File: config.mk
export PLATFORM = asap7
export DESIGN_NAME = mkio_transmitter
export DESIGN_NICKNAME = d
export VERILOG_FILES = /design/src/rtl/mkio_pkg.sv /design/src/rtl/mkio_bit_timer.sv /design/src/rtl/mkio_transmitter.sv
export SDC_FILE = /design/constraint.sdc
export NUM_CORES = 1
export LEC_CHECK = 0
export ABC_AREA = 1
export ABC_CLOCK_PERIOD_IN_PS = 230
export BUFFER_PORTS_ARGS = -buffer_cell BUFx2_ASAP7_75t_R
export CORE_ASPECT_RATIO = 0.75
export CORE_MARGIN = 3
export CORE_UTILIZATION = 50
export CORNER = BC
export CTS_BUF_LIST = BUFx2_ASAP7_75t_R
export CTS_CLUSTER_DIAMETER = 10
export DETAILED_ROUTE_END_ITERATION = 8
export GPL_TIMING_DRIVEN = 0
export PLACE_DENSITY = 0.69
export REMOVE_ABC_BUFFERS = 1
export SLEW_MARGIN = 30
export SYNTH_ARGS = -nofsm -noshare
export SYNTH_HDL_FRONTEND = slang
export SYNTH_SLANG_ARGS = --single-unit
File: constraint.sdc
# times in ps, capacitances in fF
create_clock -name clk -period 230 [get_ports clk]
set_clock_uncertainty 20 [all_clocks]
set_input_delay 11.5 -clock clk [delete_from_list [all_inputs] [get_ports clk]]
set_output_delay 11.5 -clock clk [all_outputs]
set_load 5 [all_outputs]
File: src/rtl/mkio_pkg.sv
// Shared MIL-STD-1553 style definitions used by the MKIO transmitter and receiver.
// Holds the state encoding, the word's half-bit layout and the parity rule.
package mkio_pkg;

    typedef enum logic [1:0] {
        ST_IDLE   = 2'd0,
        ST_SYNC   = 2'd1,
        ST_DATA   = 2'd2,
        ST_PARITY = 2'd3
    } mkio_state_e;

    localparam int SYNC_HALFBITS   = 6;
    localparam int DATA_HALFBITS   = 32;
    localparam int PARITY_HALFBITS = 2;
    localparam int WORD_HALFBITS   = SYNC_HALFBITS + DATA_HALFBITS + PARITY_HALFBITS;

    // Last half-bit index of each section, counted from the start of the word.
    localparam logic [5:0] SYNC_FLIP = 6'(SYNC_HALFBITS / 2);
    localparam logic [5:0] SYNC_LAST = 6'(SYNC_HALFBITS - 1);
    localparam logic [5:0] DATA_LAST = 6'(SYNC_HALFBITS + DATA_HALFBITS - 1);
    localparam logic [5:0] WORD_LAST = 6'(WORD_HALFBITS - 1);

    // Odd parity over data plus parity bit: set when the data has an even ones count.
    function automatic logic odd_parity(input logic [15:0] d);
        return ~^d;
    endfunction

endpackage

File: src/rtl/mkio_bit_timer.sv
// Half-bit cycle timer: restarts on load, counts while run is high and strobes
// expire in the last cycle of each half-bit.
module mkio_bit_timer #(
    parameter int HALF_BIT = 8
) (
    input  logic clk,
    input  logic reset,
    input  logic load,
    input  logic run,
    output logic expire
);

    logic [7:0] count_q;

    assign expire = run && (count_q == 8'(HALF_BIT - 1));

    always_ff @(posedge clk or posedge reset) begin
        if (reset) begin
            count_q <= '0;
        end else if (load || expire) begin
            count_q <= '0;
        end else if (run) begin
            count_q <= count_q + 8'd1;
        end
    end

endmodule

File: src/rtl/mkio_transmitter.sv
// MKIO word transmitter: serialises a 16-bit word as sync + Manchester II data
// + odd parity, 40 half-bits per word, driving a complementary line pair.
module mkio_transmitter
    import mkio_pkg::*;
#(
    parameter int HALF_BIT = 8
) (
    input  logic        clk,
    input  logic        reset,
    input  logic        tx_ready,
    input  logic [15:0] tx_data,
    input  logic        tx_cd,
    output logic        tx_busy,
    output logic        tx_done,
    output logic        line_p,
    output logic        line_n
);

    // Handshake: a word is taken on any rising edge with tx_ready=1 and tx_busy=0;
    // tx_ready is ignored while busy. tx_done pulses once in the first idle cycle.

    mkio_state_e state_q, state_d;
    logic [5:0]  hb_q, hb_d;
    logic [15:0] shreg_q, shreg_d;
    logic        cd_q, cd_d;
    logic        par_q, par_d;
    logic        done_q, done_d;
    logic        load;
    logic        expire;
    logic        line_bit;

    mkio_bit_timer #(
        .HALF_BIT(HALF_BIT)
    ) u_timer (
        .clk   (clk),
        .reset (reset),
        .load  (load),
        .run   (tx_busy),
        .expire(expire)
    );

    always_ff @(posedge clk or posedge reset) begin
        if (reset) begin
            state_q <= ST_IDLE;
            hb_q    <= '0;
            shreg_q <= '0;
            cd_q    <= 1'b0;
            par_q   <= 1'b0;
            done_q  <= 1'b0;
        end else begin
            state_q <= state_d;
            hb_q    <= hb_d;
            shreg_q <= shreg_d;
            cd_q    <= cd_d;
            par_q   <= par_d;
            done_q  <= done_d;
        end
    end

    always_comb begin
        state_d = state_q;
        hb_d    = hb_q;
        shreg_d = shreg_q;
        cd_d    = cd_q;
        par_d   = par_q;
        done_d  = 1'b0;
        load    = 1'b0;
        case (state_q)
            ST_IDLE: begin
                if (tx_ready) begin
                    state_d = ST_SYNC;
                    hb_d    = '0;
                    shreg_d = tx_data;
                    cd_d    = tx_cd;
                    par_d   = odd_parity(tx_data);
                    load    = 1'b1;
                end
            end
            ST_SYNC: begin
                if (expire) begin
                    hb_d = hb_q + 6'd1;
                    if (hb_q == SYNC_LAST) begin
                        state_d = ST_DATA;
                    end
                end
            end
            ST_DATA: begin
                if (expire) begin
                    hb_d = hb_q + 6'd1;
                    // Odd half-bit index is the second half of a data bit.
                    if (hb_q[0]) begin
                        shreg_d = {shreg_q[14:0], 1'b0};
                    end
                    if (hb_q == DATA_LAST) begin
                        state_d = ST_PARITY;
                    end
                end
            end
            ST_PARITY: begin
                if (expire) begin
                    if (hb_q == WORD_LAST) begin
                        state_d = ST_IDLE;
                        hb_d    = '0;
                        done_d  = 1'b1;
                    end else begin
                        hb_d = hb_q + 6'd1;
                    end
                end
            end
            default: state_d = ST_IDLE;
        endcase
    end

    // Data and parity start on even half-bit indices, so hb_q[0] selects the half.
    always_comb begin
        line_bit = 1'b0;
        case (state_q)
            ST_SYNC:   line_bit = (hb_q < SYNC_FLIP) ? ~cd_q : cd_q;
            ST_DATA:   line_bit = shreg_q[15] ^ hb_q[0];
            ST_PARITY: line_bit = par_q ^ hb_q[0];
            default:   line_bit = 1'b0;
        endcase
    end

    assign tx_busy = (state_q != ST_IDLE);
    assign tx_done = done_q;
    assign line_p  = line_bit;
    assign line_n  = tx_busy & ~line_bit;

endmodule

==> results of run 1 <==
[kinds of logic after synthesis]
logic type | Yosys count | share of synthesized area
buffers and inverters | 34 | 0.0622
AOI/OAI and AO/OA | 60 | 0.195
DFF | 35 | 0.396
xor gates and xnor gates | 17 | 0.0813
and+or+nand+nor | 97 | 0.264
other | 1 | 0.00130
[state kept, by name, indices dropped and copies added, names as in the netlist]
name and flops:
cd_q 1, hb_q 6, par_q 1, shreg_q 16
state_q 2, tx_done 1, u_timer.count_q 8
[Yosys cell counts, drive strengths merged]
cell type / count / area share
OAI22: 1 / 0.0043
TIEHI: 1 / 0.0013
AOI21: 23 / 0.080
NAND2: 25 / 0.067
OAI21: 10 / 0.035
XOR2: 15 / 0.072
AOI211: 1 / 0.0052
OR4: 2 / 0.0061
BUF: 7 / 0.025
INV: 27 / 0.037
NOR2: 35 / 0.091
OR3: 1 / 0.0026
OA21: 5 / 0.015
AO21: 18 / 0.047
NAND3: 1 / 0.0048
OR2: 2 / 0.0052
DFFASRHQN: 35 / 0.40
AND2: 22 / 0.059
AND3: 6 / 0.016
XNOR2: 2 / 0.0096
AND4: 1 / 0.0030
AOI22: 2 / 0.0087
NOR3: 2 / 0.0096
[power by group through the flow]
| stage | combinational (mW) | clock [mW] | sequential, mW |
|---|---|---|---|
| floorplan | 0.648 | 0 | 0.460 |
| global placement | 0.727 | 0 | 0.470 |
| detailed placement | 0.732 | 0 | 0.471 |
| CTS | 0.855 | 0.118 | 0.446 |
| global route | 0.948 | 0.125 | 0.452 |
| finish | 0.905 | 0.116 | 0.446 |
[area by class of cell]
| class | instances | area (um2) | share of cell area |
|---|---|---|---|
| Multi-Input combinational cell | 175 | 18.3 | 0.414 |
| Sequential cell | 35 | 13.3 | 0.301 |
| Timing Repair Buffer | 95 | 7.76 | 0.176 |
| Tie cell | 35 | 1.53 | 0.0347 |
| Tap cell | 50 | 1.46 | 0.0330 |
| Inverter | 27 | 1.27 | 0.0288 |
| Clock buffer | 6 | 0.437 | 0.00991 |
| Clock inverter | 2 | 0.117 | 0.00264 |
[what timing repair did]
| action | 4_1_cts | 5_1_grt |
|---|---|---|
| pin swaps | 3 | 5 |
| hold buffers | 39 | 4 |
| hold endpoints to repair | 22 | 35 |
| setup buffers | 17 | 9 |
| gates cloned | 1 | 1 |
| gates resized for setup | 3 | 6 |
| setup endpoints to repair | 28 | 18 |
[worst max-delay path by stage]
| stage | start | end | cells after the start |
|---|---|---|---|
| final | hb_q[1] | line_p | 6 |
| after global routing | hb_q[1] | line_p | 6 |
| after CTS | hb_q[3] | line_p | 6 |
| after detailed placement | state_q[0] | shreg_q[11] | 7 |
| after global placement | state_q[0] | shreg_q[6] | 7 |
| after floorplan | state_q[0] | shreg_q[10] | 7 |
[critical path, cell delays in order (launching register included)]
cell         delay (ps)
DFFASRHQNx1          49
NOR2x1               14
OR4x1                31
AND2x2               18
NOR2x1               11
OR2x2                18
BUFx6f               13
[routing by layer]
metal | global-route usage | vias to the layer above
M7 | 0 | -
M6 | 0 | 0
M5 | 0.0162 | 0
M4 | 0.0161 | 16
M3 | 0.0666 | 110
M2 | 0.0898 | 1347
M1 | - | 1002
[stage by stage]
step / util / instances / setup WS, ps / cell area, um2
2_1_floorplan: - / 271 / -83.1 / 34.2
3_3_place_gp: 0.588 / 344 / -118 / 37.3
3_5_place_dp: 0.588 / 344 / -121 / 37.3
4_1_cts: 0.670 / 409 / 2.02 / 42.5
5_1_grt: 0.696 / 425 / -2.28 / 44.1
6_report: 0.696 / 425 / 4.04 / 44.1
==> flow_summary.toml, run 1 <==
[sta]
worst_slew_pin_slew_ps = 83.6
hold_viol = 0
rsz0062_at_grt = "yes"
period_share = 0.982
setup_tns_ps = 0
hold_ws_ps = 1.16
slew_headroom = 0.739
slew_viol_final = 0
setup_viol = 0
clock.fmax_mhz = 4430
layout_min_cycle_time_ps = 226

[power]
p_int_uw = 831
power_switching_share = 0.433
p_total_mw = 1.47
seq_power_share = 0.304
p_clk_frac = 0.079
p_leak_nw = 24.2
pwr_density_cell_mw_per_mm2 = 33300
p_sw_uw = 636
pwr-share-comb = 0.617
peakVddDrop_v = 0.0123

[setup_path]
critPathMaxFanout = 2
reg2reg_slack_ps = 6
crit_type = "reg -> out"
cp.arrival_ps = 194
critPathRequiredTime_ps = 199
end_kind = "primary output"
worst_r2r_path_depth = 8
r2r_start = "state_q[1]"
reg2reg_to = "shreg_q[8]"
startpoint_type = "flop"

[detailed_routing]
dr_wl_m4_um = 63
route.detailed.drc = 0
via_count = 2475
drt-total-wl_um = 651
top_layer_used = "M5"
viasPerCell = 5.82
ant_nets = 0
wl_per_cell_um = 1.53
routedLengthm2_um = 267
drtIter0Drc = 49
wl_m3_um = 285
first_pass_iters = 2

[worst_hold_path]
holdPathStages = 5
min-delay-start = "tx_cd"
holdPathEnd = "cd_q"
min_path_type = "in -> reg"

[clock_tree]
path_clk_slew_ps = 26
numClockSinks = 35
htreeDepth = 2
root_buffer = "BUFx2"
cts_tree = "built"
cts_inserted_buffers = 5
cts_buffer_depth = 2
clock_latency_ps = 39

[die]
pin_count = 24
rows = 25
core_region_area_um2 = 63.4
chipHeight_um = 13.1
dieArea_um2 = 202
start_util = 0.529
die_w_um = 15.5

[grt]
grt_pass1_wl_um = 1040
overflow = 0
grt_max_degree = 36
grt_pass1_vias = 2247
globalRouteTotalUtil = 0.0386

[cells_and_area]
antennaDiodeCount = 0
final_cell_mix = "BUFx2, NOR2x1, DFFASRHQNx1, TIEHIx1, BUFx3"
final_common_cell = "BUFx2"
area_growth_pct = 31.6
drive_above_1_share = 0.416
fillers = 338
num-nets-final = 394

[synth]
netlist_instances = 244
ys_seq_area_frac = 0.396
ys_types = 29
avgSynthCellArea_um2 = 0.137
syn_area_um2 = 33.5
ys_seq_elements = 35
synth_warnings = 1

[status]
status = "finished, final reports clean"

[placement]
gp_congestion = 0.534
dp_hpwl_um = 424
io_buffers = 23

[run]
max-cap-violations = 0
No activity file was read; power rests on OpenSTA's default activity.
==> run 2: changes to the inputs <==
--- a/config.mk
+++ b/config.mk
@@ -8,6 +8,7 @@
 export ABC_AREA = 1
 export ABC_CLOCK_PERIOD_IN_PS = 230
 export BUFFER_PORTS_ARGS = -buffer_cell BUFx2_ASAP7_75t_R
+export CAP_MARGIN = 20
 export CORE_ASPECT_RATIO = 0.75
 export CORE_MARGIN = 3
 export CORE_UTILIZATION = 50
@@ -21,4 +22,6 @@
 export SLEW_MARGIN = 30
 export SYNTH_ARGS = -nofsm -noshare
 export SYNTH_HDL_FRONTEND = slang
+export SYNTH_HIERARCHICAL = 1
+export SYNTH_MINIMUM_KEEP_SIZE = 0
 export SYNTH_SLANG_ARGS = --single-unit
==> run 2 against run 1 <==
The run now ends with negative setup slack unresolved. Fmax shrank 9.5%. Area after synthesis grew 3.3%. Synthesized cell count grew 2.5%. Sequential power shrank 63%. Combinational power shrank 91%. Hold slack gained 1.8 ps. Global-route usage grew 0.18 points. Via count grew 4.0%. Register-to-register slack lost 26 ps. Core utilization grew 0.22 points. Routed wire length grew 6.8%. Sequential share of layout area shrank 0.60 points.
==> flow_summary.toml, run 2 <==
[detailed_routing]
dr_wl_m4_um = 57
viasPerCell = 6.06
wl_m3_um = 346
via_count = 2575
routedLengthm2_um = 256
drt-total-wl_um = 695
route.detailed.drc = 0
first_pass_iters = 4
drtIter0Drc = 43
wl_per_cell_um = 1.64
ant_nets = 0

[die]
core_region_area_um2 = 64.5
dieArea_um2 = 206
rows = 25
die_w_um = 15.6
pin_count = 24
chipHeight_um = 13.2
start_util = 0.537

[setup_path]
end_kind = "flop"
crit_slowest_cell = "DFFASRHQNx1"
crit_type = "reg -> reg"
path_cells = "BUFx6f -> NAND2x2 -> AND4x1 -> AND4x2 -> NAND2x2 -> NAND2x2 -> INVx3 -> AOI21x1 -> AND2x4 -> OA21x2"
reg2reg_slack_ps = -20
critPathMaxFanout = 5
worst-path-buf-inv = 2
cp_slowest_stage_delay_ps = 52
critPathTopFamily = "simple AND/OR/NAND/NOR gates"
crit_top_cell = "NAND2x2"
critPathRequiredTime_ps = 239
cp.arrival_ps = 259
startpoint_type = "flop"

[cells_and_area]
drive_above_1_share = 0.453
antennaDiodeCount = 0
largest_register_ffs = 16
largest_register = "shreg_q"
largestRegisters = "shreg_q (16), u_timer/count_q (8), hb_q (6)"
area_growth_pct = 30.0
final_cell_mix = "BUFx2, DFFASRHQNx1, TIEHIx1, NAND2x1, NOR2x1"
final_common_cell = "BUFx2"
stdcell_count = 425
num-nets-final = 394

[clock_tree]
cts_inserted_buffers = 5
path_clk_slew_ps = 24
cts_buffer_depth = 2
root_buffer = "BUFx2"
clock_latency_ps = 39
numClockSinks = 35
htreeDepth = 2
cts_tree = "built"

[sta]
slew_viol_final = 0
period_share = 1.09
setup_tns_ps = -394
fin_ws_ps = -19.8
worst_slew_pin_slew_ps = 181
setup_viol = 25
hold_ws_ps = 2.92
hold_viol = 0
clock.fmax_mhz = 4000
rsz0062_at_grt = "yes"
slew_headroom = 0.436
layout_min_cycle_time_ps = 250

[grt]
grt_pass1_vias = 2426
globalRouteTotalUtil = 0.0404
overflow = 0
grt_max_degree = 32
grt_pass1_wl_um = 1120

[run]
max-cap-violations = 0

[synth]
synth_commonest_cells = "DFFASRHQNx1, NAND2x1, NOR2x1"
synth_top_area_share = 0.383
synth_area_leaders = "DFFASRHQNx1, NAND2x1, XOR2x2"
ys_seq_elements = 35
synthArstFlopShare = 1.00
netlist_instances = 250
syn_area_um2 = 34.6
synth_most_common_cell = "DFFASRHQNx1"
synth_warnings = 33
synth-main-ff-cell = "DFFASRHQNx1"
synth_top_area_cell = "DFFASRHQNx1"
ys_seq_area_frac = 0.383
avgSynthCellArea_um2 = 0.139
ys_types = 32

[power]
p_total_uw = 362
p_int_uw = 254
pwr-share-comb = 0.221
p_clk_frac = 0.319
p_sw_uw = 108
seq_power_share = 0.460
power_switching_share = 0.298
p_leak_nw = 29.1
peakVddDrop_v = 0.00315
pwr_density_cell_mw_per_mm2 = 8040

[placement]
dp_hpwl_um = 451
numPlacedInstances = 346
gp_congestion = 0.522
io_buffers = 23

[worst_hold_path]
min_path_type = "in -> reg"

[status]
violations = "negative setup slack"
status = "complete, but fails checks"
[run 2: area by class of cell]
type | count | area (um2)
Clock buffer | 6 | 0.437
Clock inverter | 2 | 0.117
Fill cell | 320 | 19.5
Inverter | 29 | 1.50
Multi-Input combinational cell | 175 | 19.3
Sequential cell | 35 | 13.3
Tap cell | 50 | 1.46
Tie cell | 35 | 1.53
Timing Repair Buffer | 92 | 7.36
Timing Repair inverter | 1 | 0.0583
[run 2: power by group through the flow]
stage	registers (mW)	logic (mW)	clock network, mW
global route	0.167	0.0829	0.125
finish	0.167	0.0798	0.116
detailed placement	0.172	0.0630	0
CTS	0.167	0.0790	0.118
floorplan	0.172	0.0509	0
global placement	0.172	0.0630	0
[run 2: per-layer routing]
metal / track usage / share of wire / vias up
M3: 0.0773 / 0.50 / 104
M5: 0.0170 / 0.052 / 0
M6: 0 / 0 / 0
M1: - / - / 1013
M4: 0.0144 / 0.082 / 24
M7: 0 / 0 / -
M2: 0.0878 / 0.37 / 1434
[run 2: final timing paths]
check / start / to / cells past startpoint
worst min register to register: shreg_q[0] / shreg_q[0] / 2
worst min-delay path: tx_ready / par_q / 6
worst max register to register: state_q[1] / state_q[1] / 10
max in group asynchronous: reset / hb_q[2] / 5
min in group asynchronous: reset / u_timer/count_q[4] / 7
worst max-delay path: state_q[1] / state_q[1] / 10
[run 2: timing repair]
item                       4_1_cts  5_1_grt
gates cloned                     2        1
hold buffers                    45        1
setup endpoints to repair       29       26
pin swaps                        8        6
resized for setup                8       10
hold endpoints to repair        54        1
setup buffers                   17        5
[run 2: cell families (layout without fill, tap and decap cells)]
family | Yosys count | in the layout | synth area share
xor+xnor | 18 | 18 | 0.0834
simple gates | 96 | 96 | 0.277
buf+inv | 39 | 130 | 0.0716
flops | 35 | 35 | 0.383
compound gates | 60 | 61 | 0.182
other cells | 2 | 35 | 0.00253
[run 2: worst register-to-register path, delay by kind of cell, from the launching register on]
kind                   cells  stage delay (ps)
and+or+nand+nor            6              108
buffers and inverters      2               27
AOI/OAI and AO/OA          2               34
DFF                        1               52
[run 2: stage by stage]
stage	area, um2	util	setup WS, ps
2_1_floorplan	35.0	-	-91.3
3_3_place_gp	38.2	0.591	-107
3_5_place_dp	38.2	0.591	-108
4_1_cts	44.1	0.684	-17.7
5_1_grt	45.0	0.698	-25.0
6_report	45.0	0.698	-19.8
==> run 3: changes to the inputs <==
--- a/config.mk
+++ b/config.mk
@@ -19,9 +19,11 @@
 export GPL_TIMING_DRIVEN = 0
 export PLACE_DENSITY = 0.69
 export REMOVE_ABC_BUFFERS = 1
+export SETUP_SLACK_MARGIN = 15.0
 export SLEW_MARGIN = 30
 export SYNTH_ARGS = -nofsm -noshare
 export SYNTH_HDL_FRONTEND = slang
 export SYNTH_HIERARCHICAL = 1
 export SYNTH_MINIMUM_KEEP_SIZE = 0
 export SYNTH_SLANG_ARGS = --single-unit
+export TNS_END_PERCENT = 5
==> run 3 against run 2 <==
The run still ends with negative setup slack unresolved. Combinational power about the same. Clock-buffer cell count unchanged. Final cell count decreased by 2.1%. Flip-flop and latch count unchanged. Setup slack improved by 1.6 ps. Cell area decreased by 2.4%. Non-clock buffer count decreased by 8. Critical endpoint is now shreg_q[7]. Largest cell class unchanged. Highest routed layer unchanged.
==> flow_summary.toml, run 3 (synthesized netlist as in run 2, its figures left out) <==
[die]
rows = 25
dieArea_um2 = 206
start_util = 0.537
die_w_um = 15.6
core_region_area_um2 = 64.5
pin_count = 24
chipHeight_um = 13.2

[worst_hold_path]
min_path_type = "in -> reg"
holdPathEnd = "par_q"
min-delay-start = "tx_ready"
holdPathStages = 6

[sta]
rsz0062_at_grt = "yes"
setup_viol = 25
hold_viol = 0
setup_tns_ps = -347
slew_headroom = 0.432
fin_ws_ps = -18.1
clock.fmax_mhz = 4030
slew_viol_final = 0
layout_min_cycle_time_ps = 248
period_share = 1.08
worst_slew_pin_slew_ps = 182

[detailed_routing]
via_count = 2553
wl_per_cell_um = 1.60
ant_nets = 0
route.detailed.drc = 0
drt-total-wl_um = 667
drtIter0Drc = 47
wl_m3_um = 325
first_pass_iters = 2
routedLengthm2_um = 248
dr_wl_m4_um = 57
viasPerCell = 6.14

[grt]
grtUsagem4 = 0.0144
grt_pass1_wl_um = 1100
top_usage_layer = "M2"
globalRouteTotalUtil = 0.0395
grt_pass1_vias = 2395
gr-usage-m2 = 0.0863
m3_usage = 0.0747
grt_max_degree = 32
overflow = 0

[setup_path]
r2r_start = "state_q[1]"
critPathRequiredTime_ps = 236
critPathMaxFanout = 5
startpoint_type = "flop"
end_kind = "flop"
cp.arrival_ps = 254
reg2reg_to = "shreg_q[7]"
worst_r2r_path_depth = 9
reg2reg_slack_ps = -18
crit_type = "reg -> reg"

[clock_tree]
cts_buffer_depth = 2
root_buffer = "BUFx2"
htreeDepth = 2
cts_inserted_buffers = 5
numClockSinks = 35
cts_tree = "built"
path_clk_slew_ps = 24
clock_latency_ps = 39

[power]
p_total_uw = 362
pwr_density_cell_mw_per_mm2 = 8250
peakVddDrop_v = 0.00324
p_leak_nw = 27.4

[cells_and_area]
fillers = 324
area_growth_pct = 26.9
antennaDiodeCount = 0
drive_above_1_share = 0.429
largest_register_ffs = 16
final_cell_mix = "BUFx2, DFFASRHQNx1, TIEHIx1, NAND2x1, NOR2x1"
fin_util = 0.681
final_common_cell = "BUFx2"
num-nets-final = 385
largestRegisters = "shreg_q (16), u_timer/count_q (8), hb_q (6)"
largest_register = "shreg_q"

[placement]
dp_worst_setup_slack_ps = -108
dp_hpwl_um = 451
gp_congestion = 0.522
io_buffers = 23

[status]
violations = "negative setup slack"
status = "complete, but fails checks"

[run]
max-cap-violations = 0
==> run 3: changes by cell type in the layout (fill, tap and decap cells not counted) <==
cell / previous run / this run
INVx3: 2 / 3
BUFx6f: 5 / 4
INVx5: 2 / 1
INVx2: 7 / 6
NOR2x2: 5 / 4
BUFx3: 20 / 13
NOR2x1: 26 / 27
NAND2x2: 11 / 8
NAND2x1: 27 / 30
==> run 3: area by class of cell <==
cell class,count,area [um2],area share
clock buffer,6,0.437,0.00995
clock inverter,2,0.117,0.00265
inverter,29,1.47,0.0335
multi-input combinational,175,19.1,0.434
sequential,35,13.3,0.302
tap,50,1.46,0.0332
tie,35,1.53,0.0348
timing repair buffer,84,6.60,0.150
==> run 3: worst max-delay path, cell delays in order, from the launching register on <==
cell	delay, ps
DFFASRHQNx1	49
BUFx6f	18
NAND2x2	9
AND4x1	23
AND4x2	31
AO21x2	19
OAI21x1	14
BUFx3	24
NAND2x1	9
OA21x2	17
==> run 3: worst max path at each step <==
stage	startpoint	endpoint	slack [ps]	depth (start not counted)
after CTS	state_q[0]	shreg_q[14]	-18	8
after global routing	state_q[0]	shreg_q[7]	-24	8
after global placement	state_q[0]	shreg_q[9]	-107	7
after floorplan	state_q[0]	shreg_q[10]	-91	7
after detailed placement	state_q[0]	shreg_q[1]	-108	7
final	state_q[1]	shreg_q[7]	-18	9
==> run 3: power by group <==
part / total, mW / switching (mW) / internal [mW]
Clock: 0.116 / 0.0783 / 0.0377
Combinational: 0.0799 / 0.0300 / 0.0499
Sequential: 0.167 / 0 / 0.167
Total: 0.362 / 0.108 / 0.254
==> run 3: routing by layer <==
layer  vias up  share of wire
M4          28          0.085
M7           -              0
M1         995              -
M6           0              0
M2        1429           0.37
M3         101           0.49
M5           0          0.052
==> run 3: stage by stage <==
step	instance area (um2)	cells	hold WS [ps]
floorplan	35.0	273	-11.2
global placement	38.2	346	3.28
detailed placement	38.2	346	3.57
CTS	43.4	411	0.433
global route	43.9	416	0.955
finish	43.9	416	2.76
==> run 3: timing repair <==
item | 4_1_cts | 5_1_grt
endpoints found under the setup margin | 35 | 28
endpoints found under the hold margin | 54 | 1
pin swaps | 11 | 6
gates cloned | 1 | 1
hold buffers | 45 | 1
resized for setup | 8 | 4
setup buffers | 11 | 3
